<file path="src/rtl/boot_loader_ctrl_pkg.sv">
// Shared types and constants for the boot loader controller.
// Latency: n/a (types only).
// Backpressure: n/a (types only).
package boot_pkg;

   // Controller states, in the order a good frame walks through them.
   typedef enum logic [2:0] {
      IDLE,
      LEN_LO,
      LEN_HI,
      DATA,
      CSUM,
      HOLD,
      RUN,
      ERR
   } state_t;

   // Default frame start byte.
   localparam logic [7:0] BOOT_MAGIC = 8'hB0;

endpackage

</file>
<file path="src/rtl/boot_loader_ctrl_byte_packer.sv">
// Packs a little-endian byte stream into 32-bit words; the first byte of a word lands in [7:0].
// Latency: word_vld/word_dat are combinational on the cycle the 4th byte arrives.
// Backpressure: none; the packer takes a byte whenever byte_vld is high.
// Ports: clk, rst (sync, active-high), clear (restart at byte 0 of a word),
//        byte_vld/byte_dat (incoming byte), word_vld/word_dat (completed word).
module byte_packer (
   input  logic        clk,
   input  logic        rst,
   input  logic        clear,
   input  logic        byte_vld,
   input  logic [7:0]  byte_dat,
   output logic        word_vld,
   output logic [31:0] word_dat
);

   logic [23:0] shift;   // previous three bytes, oldest in [7:0]
   logic [1:0]  cnt;     // bytes already held for the current word

   always_ff @(posedge clk) begin
      if (rst) begin
         shift <= '0;
         cnt   <= '0;
      end else if (clear) begin
         cnt   <= '0;
      end else if (byte_vld) begin
         shift <= {byte_dat, shift[23:8]};
         cnt   <= cnt + 2'd1;   // wraps to 0 after the 4th byte
      end
   end

   // The 4th byte completes the word in the same cycle so the owner can register the write.
   assign word_vld = byte_vld && !clear && (cnt == 2'd3);
   assign word_dat = {byte_dat, shift};

endmodule

</file>
<file path="src/rtl/boot_loader_ctrl.sv">
// Boot controller: receives a framed program image byte-by-byte, writes it to imem, checks the XOR
//   checksum and releases the CPU reset RST_HOLD cycles after a good checksum.
// Latency: imem write one cycle after a word's 4th byte; cpu_rstn_o rises RST_HOLD cycles after CSUM.
// Backpressure: rx_ready_o high in every receiving state, low in HOLD and RUN.
// Ports: clk_i, rst_i (sync, active-high); rx_data_i/rx_valid_i/rx_ready_o byte input;
//        imem_we_o/imem_addr_o/imem_wdata_o word write port; cpu_rstn_o, boot_done_o, boot_err_o status.
module boot_loader_ctrl
   import boot_pkg::*;
#(
   parameter int         ADDR_W   = 10,
   parameter logic [7:0] MAGIC    = BOOT_MAGIC,
   parameter int         TIMEOUT  = 100000,
   parameter int         RST_HOLD = 16
) (
   input  logic              clk_i,
   input  logic              rst_i,
   input  logic [7:0]        rx_data_i,
   input  logic              rx_valid_i,
   output logic              rx_ready_o,
   output logic              imem_we_o,
   output logic [ADDR_W-1:0] imem_addr_o,
   output logic [31:0]       imem_wdata_o,
   output logic              cpu_rstn_o,
   output logic              boot_done_o,
   output logic              boot_err_o
);

   localparam int CNT_W  = ADDR_W + 1;              // counts up to 2**ADDR_W words
   localparam int TO_W   = $clog2(TIMEOUT + 1);
   localparam int HOLD_W = $clog2(RST_HOLD + 1);
   localparam logic [16:0] MAX_WORDS = 17'(1) << ADDR_W;

   state_t            state;
   logic [7:0]        len_lo;
   logic [CNT_W-1:0]  word_cnt;
   logic [CNT_W-1:0]  word_total;
   logic [7:0]        csum;
   logic [TO_W-1:0]   idle_cnt;
   logic [HOLD_W-1:0] hold_cnt;

   logic        accept;
   logic        is_magic;
   logic        in_frame;
   logic        timed_out;
   logic        start_frame;
   logic [16:0] len_val;
   logic        pk_word_vld;
   logic [31:0] pk_word_dat;

   assign accept      = rx_valid_i && rx_ready_o;
   assign is_magic    = (rx_data_i == MAGIC);
   assign in_frame    = (state == LEN_LO) || (state == LEN_HI) || (state == DATA) || (state == CSUM);
   assign timed_out   = in_frame && !accept && (idle_cnt == TO_W'(TIMEOUT - 1));
   assign start_frame = accept && is_magic && ((state == IDLE) || (state == ERR));
   assign len_val     = {1'b0, rx_data_i, len_lo};

   byte_packer u_packer (
      .clk      (clk_i),
      .rst      (rst_i),
      .clear    (start_frame),
      .byte_vld (accept && (state == DATA)),
      .byte_dat (rx_data_i),
      .word_vld (pk_word_vld),
      .word_dat (pk_word_dat)
   );

   always_ff @(posedge clk_i) begin
      if (rst_i) begin
         state        <= IDLE;
         len_lo       <= '0;
         word_cnt     <= '0;
         word_total   <= '0;
         csum         <= '0;
         idle_cnt     <= '0;
         hold_cnt     <= '0;
         rx_ready_o   <= 1'b1;
         imem_we_o    <= 1'b0;
         imem_addr_o  <= '0;
         imem_wdata_o <= '0;
         cpu_rstn_o   <= 1'b0;
         boot_done_o  <= 1'b0;
         boot_err_o   <= 1'b0;
      end else begin
         imem_we_o <= 1'b0;

         // Inter-byte idle counter only runs while a frame is open.
         if (accept || !in_frame) idle_cnt <= '0;
         else                     idle_cnt <= idle_cnt + TO_W'(1);

         if (timed_out) begin
            state      <= ERR;
            boot_err_o <= 1'b1;
         end else begin
            case (state)
               IDLE, ERR: begin
                  if (start_frame) begin
                     state    <= LEN_LO;
                     csum     <= '0;
                     word_cnt <= '0;
                  end
               end
               LEN_LO: begin
                  if (accept) begin
                     len_lo <= rx_data_i;
                     state  <= LEN_HI;
                  end
               end
               LEN_HI: begin
                  if (accept) begin
                     word_total <= len_val[CNT_W-1:0];
                     if (len_val > MAX_WORDS) begin
                        state      <= ERR;
                        boot_err_o <= 1'b1;
                     end else if (len_val == 17'd0) begin
                        state <= CSUM;
                     end else begin
                        state <= DATA;
                     end
                  end
               end
               DATA: begin
                  if (accept) begin
                     csum <= csum ^ rx_data_i;
                     if (pk_word_vld) begin
                        imem_we_o    <= 1'b1;
                        imem_addr_o  <= word_cnt[ADDR_W-1:0];
                        imem_wdata_o <= pk_word_dat;
                        word_cnt     <= word_cnt + CNT_W'(1);
                        if (word_cnt == word_total - CNT_W'(1)) state <= CSUM;
                     end
                  end
               end
               CSUM: begin
                  if (accept) begin
                     if (rx_data_i == csum) begin
                        state      <= HOLD;
                        rx_ready_o <= 1'b0;
                        boot_err_o <= 1'b0;
                        hold_cnt   <= '0;
                     end else begin
                        state      <= ERR;
                        boot_err_o <= 1'b1;
                     end
                  end
               end
               HOLD: begin
                  if (hold_cnt == HOLD_W'(RST_HOLD - 1)) begin
                     state       <= RUN;
                     cpu_rstn_o  <= 1'b1;
                     boot_done_o <= 1'b1;
                  end else begin
                     hold_cnt <= hold_cnt + HOLD_W'(1);
                  end
               end
               RUN: begin
                  // Terminal until rst_i; the CPU owns the system now.
               end
               default: state <= IDLE;
            endcase
         end
      end
   end

endmodule

</file>
<file path="config.mk">
export PLATFORM = asap7
export DESIGN_NAME = boot_loader_ctrl
export DESIGN_NICKNAME = d
export VERILOG_FILES = /design/src/rtl/boot_loader_ctrl_pkg.sv /design/src/rtl/boot_loader_ctrl_byte_packer.sv /design/src/rtl/boot_loader_ctrl.sv
export SDC_FILE = /design/constraint.sdc
export NUM_CORES = 1
export LEC_CHECK = 0
export BUFFER_PORTS_ARGS = -buffer_cell BUFx2_ASAP7_75t_R
export CORE_MARGIN = 1
export CORE_UTILIZATION = 46
export CORNER = WC
export DETAILED_ROUTE_END_ITERATION = 6
export HOLD_SLACK_MARGIN = 3.0
export PLACE_DENSITY = 0.7
export SETUP_SLACK_MARGIN = 30.0
export SYNTH_ARGS = -nofsm -noshare
export SYNTH_HDL_FRONTEND = slang
export SYNTH_SLANG_ARGS = --single-unit
</file>
<file path="constraint.sdc">
# times in ps, capacitances in fF
create_clock -name clk_i -period 590 [get_ports clk_i]
set_input_delay 118 -clock clk_i [delete_from_list [all_inputs] [get_ports clk_i]]
set_output_delay 118 -clock clk_i [all_outputs]
set_load 10 [all_outputs]
</file>
==> results.json, run 1 <==
{
  "critPathSlowestCell": "DFFHQNx1",
  "wl_um": 1650,
  "syn_nets": 807,
  "cts_setup_buffers": 0,
  "root_buffer": "BUFx4",
  "wl_per_cell_um": 1.88,
  "dieArea_um2": 277,
  "slew-limit-headroom_pct": 26.7,
  "netlist.area_leader.share_pct": 39.9,
  "path_max_fanout": 5,
  "port_buffers": 57,
  "r2r_cells": 7,
  "min_to": "csum[2]",
  "clk_latency_ps": 124,
  "grt_pass1_wl_um": 2650,
  "cts_buffers": 17,
  "io_pins": 58,
  "required_ps": 691,
  "synthFlopType": "DFFHQNx1",
  "fmaxAchievable_mhz": 1840,
  "syn_to_final_growth_pct": 5.54,
  "crit_type": "register to register",
  "holdCritStartpoint": "rst_i",
  "critical_path.cell_chain": "OR5x1 > OR5x1 > OR5x1 > OR2x2 > OR3x1 > XNOR2x1 > AND2x2",
  "powerDensity_nw_per_um2": 6300,
  "cp.arrival_ps": 646,
  "hold_viol": 0,
  "die_h_um": 16.6,
  "core_um2": 209,
  "multi_input_area_um2": 45.7,
  "grt_max_degree": 75,
  "setup_viol_count_final": 0,
  "syn_inst": 796,
  "diodes": 0,
  "final_cells": 877,
  "ys_seq_area_share_pct": 39.9,
  "worstMarginPinSlew_ps": 234,
  "cts.reportedPaths.clkPinSlew_ps": 23,
  "hold_depth": 2,
  "min_period_ps": 545,
  "yosys-top-cells-count": "135 x DFFHQNx1, 129 x BUFx2, 102 x NAND2x1, 94 x INVx1, 90 x OA211x2",
  "timing.final.crit_share_pct": 92.3,
  "cp-end-kind": "register",
  "synthArstFlopShare_pct": 0,
  "r2r_end": "idle_cnt[16]",
  "synth_area_per_cell_um2": 0.124,
  "cts_max_path_buffers": 2,
  "critPathMaxStageDelay_ps": 99,
  "max_cap_viol_count": 0,
  "cts-hold-fix-buffers": 0,
  "drive_above_1_share_pct": 37.4,
  "drc": 0,
  "initial_core_util_pct": 47.3,
  "vias": 6131,
  "htreeDepth": 4,
  "yosys_register_bits": 135,
  "rsz0062_at_grt": "false",
  "regArea_um2": 39.4,
  "slew_viol_final": 0,
  "peakVddDrop_uv": 2620,
  "r2r-start": "idle_cnt[1]",
  "yosysMostFrequentCell": "DFFHQNx1",
  "layout.nets": 770,
  "dr.pass1.iters": 5,
  "synth_area_leaders": "DFFHQNx1 40%, OA211x2 11%, BUFx2 9.5%",
  "yosysTopAreaCell": "DFFHQNx1",
  "cts_resized": 0,
  "rows": 53,
  "fin_skew_ps": 8.44,
  "cp-start-kind": "register",
  "n_fill_cell": 1011,
  "ant_nets": 0,
  "netlist_area_um2": 98.6,
  "cp_common_cell": "OR5x1",
  "r2r_setup_slack_ps": 45,
  "grt_pass1_vias": 5519,
  "drt_iter0_drc": 170,
  "cts_tree": "done",
  "status": "finished clean",
  "grt_overflow": 0,
  "chipWidth_um": 16.6,
  "routed_via_density": 6.99,
  "routabilityCongestion": 0.554,
  "grt_usage_pct": 7.29,
  "yosysWarnings": 1,
  "dp_cells": 846,
  "holdCritPathClass": "input pin to register",
  "synth_cell_types": 29,
  "power_leakage_nw": 1440,
  "finalSetupTns_ps": 0,
  "dp_hpwl_um": 1190,
  "cts.sinks": 135
}
worst max-delay path by stage:
stage                     slack [ps]           end          from
after floorplan                   31  idle_cnt[16]   idle_cnt[0]
after global placement            54  word_cnt[10]  rx_data_i[6]
after detailed placement          49  idle_cnt[16]   idle_cnt[1]
after CTS                         45  idle_cnt[16]   idle_cnt[1]
after global routing              34   word_cnt[4]      state[2]
final                             45  idle_cnt[16]   idle_cnt[1]
cells by family after synthesis:
group           synth area share, %
simple gates                   23.7
buf+inv                        13.8
xor+xnor                       5.22
compound gates                 17.4
flops                          39.9
critical path, delay by kind of cell (launching register included):
family | cells | cell delay (ps)
and+or+nand+nor | 6 | 403
xor gates and xnor gates | 1 | 19
DFF | 1 | 99
sequential cells by signal, indices dropped and copies added, names as in the netlist, 2 cells and up:
| signal | cells |
|---|---|
| csum | 8 |
| hold_cnt | 5 |
| idle_cnt | 17 |
| imem_addr_o | 10 |
| imem_wdata_o | 32 |
| len_lo | 8 |
| state | 3 |
| u_packer.cnt | 2 |
| u_packer.shift | 24 |
| word_cnt | 11 |
| word_total | 11 |
cell type report:
| cell class | instances | share of cell area (%) |
|---|---|---|
| Clock buffer | 23 | 4.87 |
| Clock inverter | 8 | 1.20 |
| Inverter | 94 | 3.98 |
| Multi-Input combinational cell | 437 | 43.9 |
| Sequential cell | 135 | 37.8 |
| Tap cell | 106 | 2.97 |
| Timing Repair Buffer | 74 | 5.29 |
layout by cell type (no fill, tap or decap), drive strengths merged:
master / count
AO31: 1
OA211: 90
AO21: 12
XOR2: 20
AOI211: 2
OR5: 4
INV: 100
NOR2: 26
OAI21: 12
CKINVDC: 2
AO32: 1
NOR3: 5
OR3: 22
AOI21: 7
AND2: 20
AND4: 12
BUF: 97
OA221: 1
AND3: 38
NAND2: 102
OA21: 23
OR2: 14
DFFHQN: 135
AO22: 1
XNOR2: 12
AND5: 5
OR4: 7
metrics by stage:
step | utilization [%] | total power [mW] | setup slack [ps] | hold WS (ps) | instance area [µm²]
6_report | 49.9 | 0.656 | 45.2 | 56.9 | 104
4_1_cts | 49.9 | 0.657 | 45.4 | 55.2 | 104
2_1_floorplan | - | 0.409 | 31.1 | 81.6 | 98.6
5_1_grt | 49.9 | 0.674 | 34.0 | 51.7 | 104
3_5_place_dp | 46.9 | 0.420 | 48.7 | 86.1 | 97.8
3_3_place_gp | 46.9 | 0.418 | 53.5 | 84.8 | 97.8
per-layer routing:
| metal | global-route usage, % | vias to the layer above | share of wire (%) | routed length (µm) |
|---|---|---|---|---|
| M1 | - | 2475 | - | - |
| M2 | 16.7 | 3323 | 41 | 674 |
| M3 | 14.1 | 280 | 48 | 790 |
| M4 | 2.72 | 53 | 8.2 | 136 |
| M5 | 2.10 | 0 | 2.9 | 47 |
| M6 | 0 | 0 | 0 | 0 |
| M7 | 0 | - | 0 | 0 |
power by group:
group | leakage, nW | internal [mW] | switching [mW]
combinational | 975 | 0.0814 | 0.0815
sequential | 341 | 0.235 | 0.0150
clock | 121 | 0.150 | 0.0922
Note: power is estimated with default switching activity, not from simulation.
==> inputs of run 2 (changes only) <==
CAP_MARGIN = 20   (was default)
REMOVE_ABC_BUFFERS = 1   (was default)
==> run 2 against run 1 <==
Clock power shrank 4%. Worst hold slack better by 3.9 ps. First-iteration DRC count rose by 3.5%. Register-to-register slack hardly changed. Sequential share of layout area increased by 0.19 points. Global-route usage grew 0.071 points. Sequential power about the same. Non-clock buffer count up 2. Combinational power is 2% higher. Die area did not move. Critical path type unchanged. Largest cell class unchanged.
==> results.json, run 2 (synthesis results as in run 1) <==
{
  "cts.sinks": 135,
  "htreeDepth": 4,
  "max_cap_viol_count": 0,
  "powerDensity_nw_per_um2": 6250,
  "root_buffer": "BUFx4",
  "required_ps": 690,
  "cp-start-kind": "register",
  "rows": 53,
  "cp_common_cell": "OR5x1",
  "cts_max_path_buffers": 2,
  "grt_pass1_wl_um": 2710,
  "grt_pass1_vias": 5810,
  "routabilityCongestion": 0.541,
  "status": "finished clean",
  "port_buffers": 57,
  "power_leakage_nw": 1430,
  "regMostFlops": "imem_wdata_o",
  "dieArea_um2": 277,
  "final_cell_area_um2": 104,
  "critPathLaunch": "idle_cnt[1]",
  "initial_core_util_pct": 47.3,
  "critical_path.cell_chain": "OR5x1 > OR5x1 > OR5x1 > OR2x2 > OR3x1 > XNOR2x1 > AND2x2",
  "dp_hpwl_um": 1190,
  "cts_tree": "done",
  "wl_per_cell_um": 1.88,
  "cp-end-kind": "register",
  "diodes": 0,
  "routed_via_density": 7.04,
  "crit_type": "register to register",
  "reg.largest.list": "imem_wdata_o x32, u_packer.shift x24, idle_cnt x17",
  "cp.arrival_ps": 644,
  "critPathMaxStageDelay_ps": 98,
  "cp.buffers_inverters": 0,
  "ant_nets": 0,
  "critPathSlowestCell": "DFFHQNx1",
  "core_um2": 209,
  "grt_overflow": 0,
  "io_pins": 58,
  "most-common-layout-cells": "135 x DFFHQNx1, 102 x NAND2x1, 93 x INVx1, 90 x OA211x2, 75 x BUFx2",
  "timing.final.crit_share_pct": 92.2,
  "dpl-instance-area_um2": 97.9,
  "cts_buffers": 17,
  "syn_to_final_growth_pct": 5.03,
  "min_period_ps": 544,
  "cts_setup_buffers": 0,
  "m3_length_um": 811,
  "layout.nets": 772,
  "finalSetupTns_ps": 0,
  "r2r-start": "idle_cnt[1]",
  "path_max_fanout": 5,
  "hold_ws_ps": 60.7,
  "fin_skew_ps": 8.29,
  "holdCritPathClass": "input pin to register",
  "wl_m2_um": 674,
  "peakVddDrop_uv": 1870,
  "cts_resized": 0,
  "die_h_um": 16.6,
  "worstMarginPinSlew_ps": 245,
  "fmaxAchievable_mhz": 1840,
  "setup_viol_count_final": 0,
  "dr.pass1.iters": 4,
  "largest_reg_flops": 32,
  "cpLargestDelayFamily": "simple AND/OR/NAND/NOR gates",
  "clk_latency_ps": 124,
  "slew-limit-headroom_pct": 23.3,
  "grt_max_degree": 57,
  "cts.reportedPaths.clkPinSlew_ps": 23,
  "drc": 0,
  "cts-hold-fix-buffers": 0,
  "wl_m4_um": 130,
  "drive_above_1_share_pct": 37.5,
  "wl_um": 1650,
  "holdCritStartpoint": "rx_data_i[0]",
  "final_common_cell": "DFFHQNx1",
  "rsz0062_at_grt": "false",
  "grt_usage_pct": 7.36,
  "chipWidth_um": 16.6,
  "vias": 6195,
  "drt_iter0_drc": 176,
  "slew_viol_final": 0,
  "hold_viol": 0
}
run 2: stage by stage:
stage	instances	utilization [%]	worst slack, ps	power [mW]
final	880	49.7	46.1	0.647
after global routing	880	49.7	30.4	0.666
after CTS	880	49.7	43.9	0.648
after detailed placement	848	46.9	37.0	0.421
after global placement	848	46.9	45.0	0.419
after floorplan	666	-	-400	0.396
run 2: final cells by class:
cell class / count / area, µm²
tap: 106 / 3.09
sequential: 135 / 39.4
clock inverter: 10 / 0.948
multi-input combinational: 437 / 45.7
timing repair buffer: 76 / 5.61
inverter: 94 / 4.14
clock buffer: 22 / 4.77
fill: 1007 / 105
run 2: final timing paths:
kind / endpoint / slack, ps / depth (start not counted)
worst max register to register: idle_cnt[16] / 46 / 7
worst min register to register: rx_ready_o / 84 / 1
worst min-delay path: u_packer.shift[16] / 61 / 2
worst max-delay path: idle_cnt[16] / 46 / 7
run 2: routing by layer:
metal | share of wire, % | vias up | GRT usage [%]
M7 | 0 | - | 0
M6 | 0 | 0 | 0
M5 | 2.2 | 0 | 1.89
M4 | 7.9 | 55 | 2.27
M3 | 49 | 292 | 15.0
M2 | 41 | 3368 | 16.6
M1 | - | 2480 | -
run 2: power breakdown:
| group | total, mW | switching [mW] | internal, mW |
|---|---|---|---|
| Sequential | 0.248 | 0.0128 | 0.235 |
| Combinational | 0.168 | 0.0847 | 0.0822 |
| Clock | 0.232 | 0.0904 | 0.141 |
run 2: worst reg2reg max path, stage by stage (launching register included):
cell and delay, ps:
DFFHQNx1 98, OR5x1 78, OR5x1 96, OR5x1 91, OR2x2 52, OR3x1 55
XNOR2x1 20, AND2x2 31
==> inputs of run 3 (changes only) <==
CORE_MARGIN = 0.75   (was 1)
clock period = 660 ps   (was 590 ps; I/O delays follow)
==> run 3 against run 2 <==
Register-to-register slack improved by 32 ps. Combinational power fell by 13%. Routed wire length fell by 7.4%. Sequential power fell by 10%. Maximum frequency fell by 6.6%. Non-clock buffer count fell by 6. Largest cell class unchanged. Largest power group unchanged.
==> results.json, run 3 (synthesis results as in run 1) <==
{
  "fin_util_pct": 48.8,
  "hold_viol": 0,
  "finalSetupTns_ps": 0,
  "power_leakage_nw": 1430,
  "routed_via_density": 6.85,
  "holdCritPathClass": "input pin to register",
  "drc": 0,
  "grt_max_degree": 60,
  "cp-start-kind": "register",
  "fin_skew_ps": 8.58,
  "dpl-instance-area_um2": 97.5,
  "regMostFlops": "imem_wdata_o",
  "initial_core_util_pct": 46.2,
  "p_int_uw": 406,
  "slew-limit-headroom_pct": 23.4,
  "multi_input_area_um2": 45.7,
  "final_cells": 876,
  "path_max_fanout": 7,
  "pre_cts_slack_ps": 72.8,
  "cts.sinks": 135,
  "power_uw": 580,
  "switching_power_uw": 173,
  "diodes": 0,
  "cts-hold-fix-buffers": 0,
  "cts_resized": 0,
  "final_common_cell": "DFFHQNx1",
  "routabilityCongestion": 0.553,
  "reg.largest.list": "imem_wdata_o x32, u_packer.shift x24, idle_cnt x17",
  "powerDensity_nw_per_um2": 5570,
  "cp-end-kind": "register",
  "grt_overflow": 0,
  "dr.pass1.iters": 4,
  "final_cell_area_um2": 104,
  "crit_type": "register to register",
  "cts.reportedPaths.clkPinSlew_ps": 25,
  "dieArea_um2": 261,
  "power.share.clock_pct": 36.2,
  "core_um2": 213,
  "swShare_pct": 29.8,
  "setup_viol_count_final": 0,
  "fmaxAchievable_mhz": 1720,
  "chipWidth_um": 16.1,
  "hold_ws_ps": 69.2,
  "vias": 5999,
  "seqPwrFrac_pct": 38.5,
  "slew_viol_final": 0,
  "rsz0062_at_grt": "false",
  "cts_setup_buffers": 0,
  "dp_cells": 844,
  "io_pins": 58,
  "drive_above_1_share_pct": 37.0,
  "worst_slack_ps": 77.9,
  "timing.final.crit_share_pct": 88.2,
  "grt_pass1_wl_um": 2510,
  "root_buffer": "BUFx4",
  "wl_per_cell_um": 1.75,
  "status": "finished clean",
  "htreeDepth": 4,
  "clk_latency_ps": 124,
  "most-common-layout-cells": "135 x DFFHQNx1, 102 x NAND2x1, 93 x INVx1, 90 x OA211x2, 68 x BUFx2",
  "rows": 54,
  "cp.arrival_ps": 683,
  "holdCritStartpoint": "rst_i",
  "layout.nets": 766,
  "ant_nets": 0,
  "grt_pass1_vias": 5333,
  "max_cap_viol_count": 0,
  "port_buffers": 57,
  "cts_buffers": 17,
  "cts_max_path_buffers": 2,
  "p_comb_share_pct": 25.3,
  "min_period_ps": 582,
  "dp_hpwl_um": 1050,
  "peakVddDrop_uv": 2150,
  "die_h_um": 16.1,
  "r2r-start": "idle_cnt[0]",
  "wl_um": 1530,
  "grt_usage_pct": 7.32,
  "cts_tree": "done",
  "required_ps": 761,
  "drt_iter0_drc": 177,
  "n_fill_cell": 1049,
  "syn_to_final_growth_pct": 5.56,
  "critPathLaunch": "idle_cnt[0]",
  "regArea_um2": 39.4,
  "largest_reg_flops": 32,
  "worstMarginPinSlew_ps": 245
}
run 3: layer usage:
layer / routed length [µm] / part of all wire (%) / vias to the layer above / track usage [%]
M1: - / - / 2468 / -
M2: 666 / 44 / 3255 / 17.4
M3: 727 / 47 / 238 / 14.1
M4: 107 / 7.0 / 38 / 2.43
M5: 29 / 1.9 / 0 / 1.96
M6: 0 / 0 / 0 / 0
M7: 0 / 0 / - / 0
run 3: final timing paths:
kind	slack (ps)	endpoint	depth (start not counted)
max	78	idle_cnt[16]	7
min	69	idle_cnt[14]	3
max reg2reg	78	idle_cnt[16]	7
min reg2reg	85	hold_cnt[4]	1
run 3: worst max-delay path, cell delays in order, from the launching register on:
cell      delay (ps)
DFFHQNx1         103
OR5x1            105
OR5x1            103
OR5x1             92
OR2x2             52
OR3x1             53
XNOR2x1           19
AND2x2            30
run 3: power by group through the flow:
stage               clock network (mW)  logic, mW  registers [mW]
finish                           0.210      0.146           0.223
global placement                     0      0.145           0.230
CTS                              0.211      0.146           0.223
floorplan                            0      0.124           0.229
global route                     0.219      0.154           0.224
detailed placement                   0      0.144           0.230
run 3: area by class of cell:
cell class / instances / share of cell area (%)
multi-input combinational: 437 / 43.9
timing repair buffer: 70 / 5.01
clock buffer: 21 / 4.38
clock inverter: 11 / 1.93
tap: 108 / 3.02
sequential: 135 / 37.8
inverter: 94 / 3.98
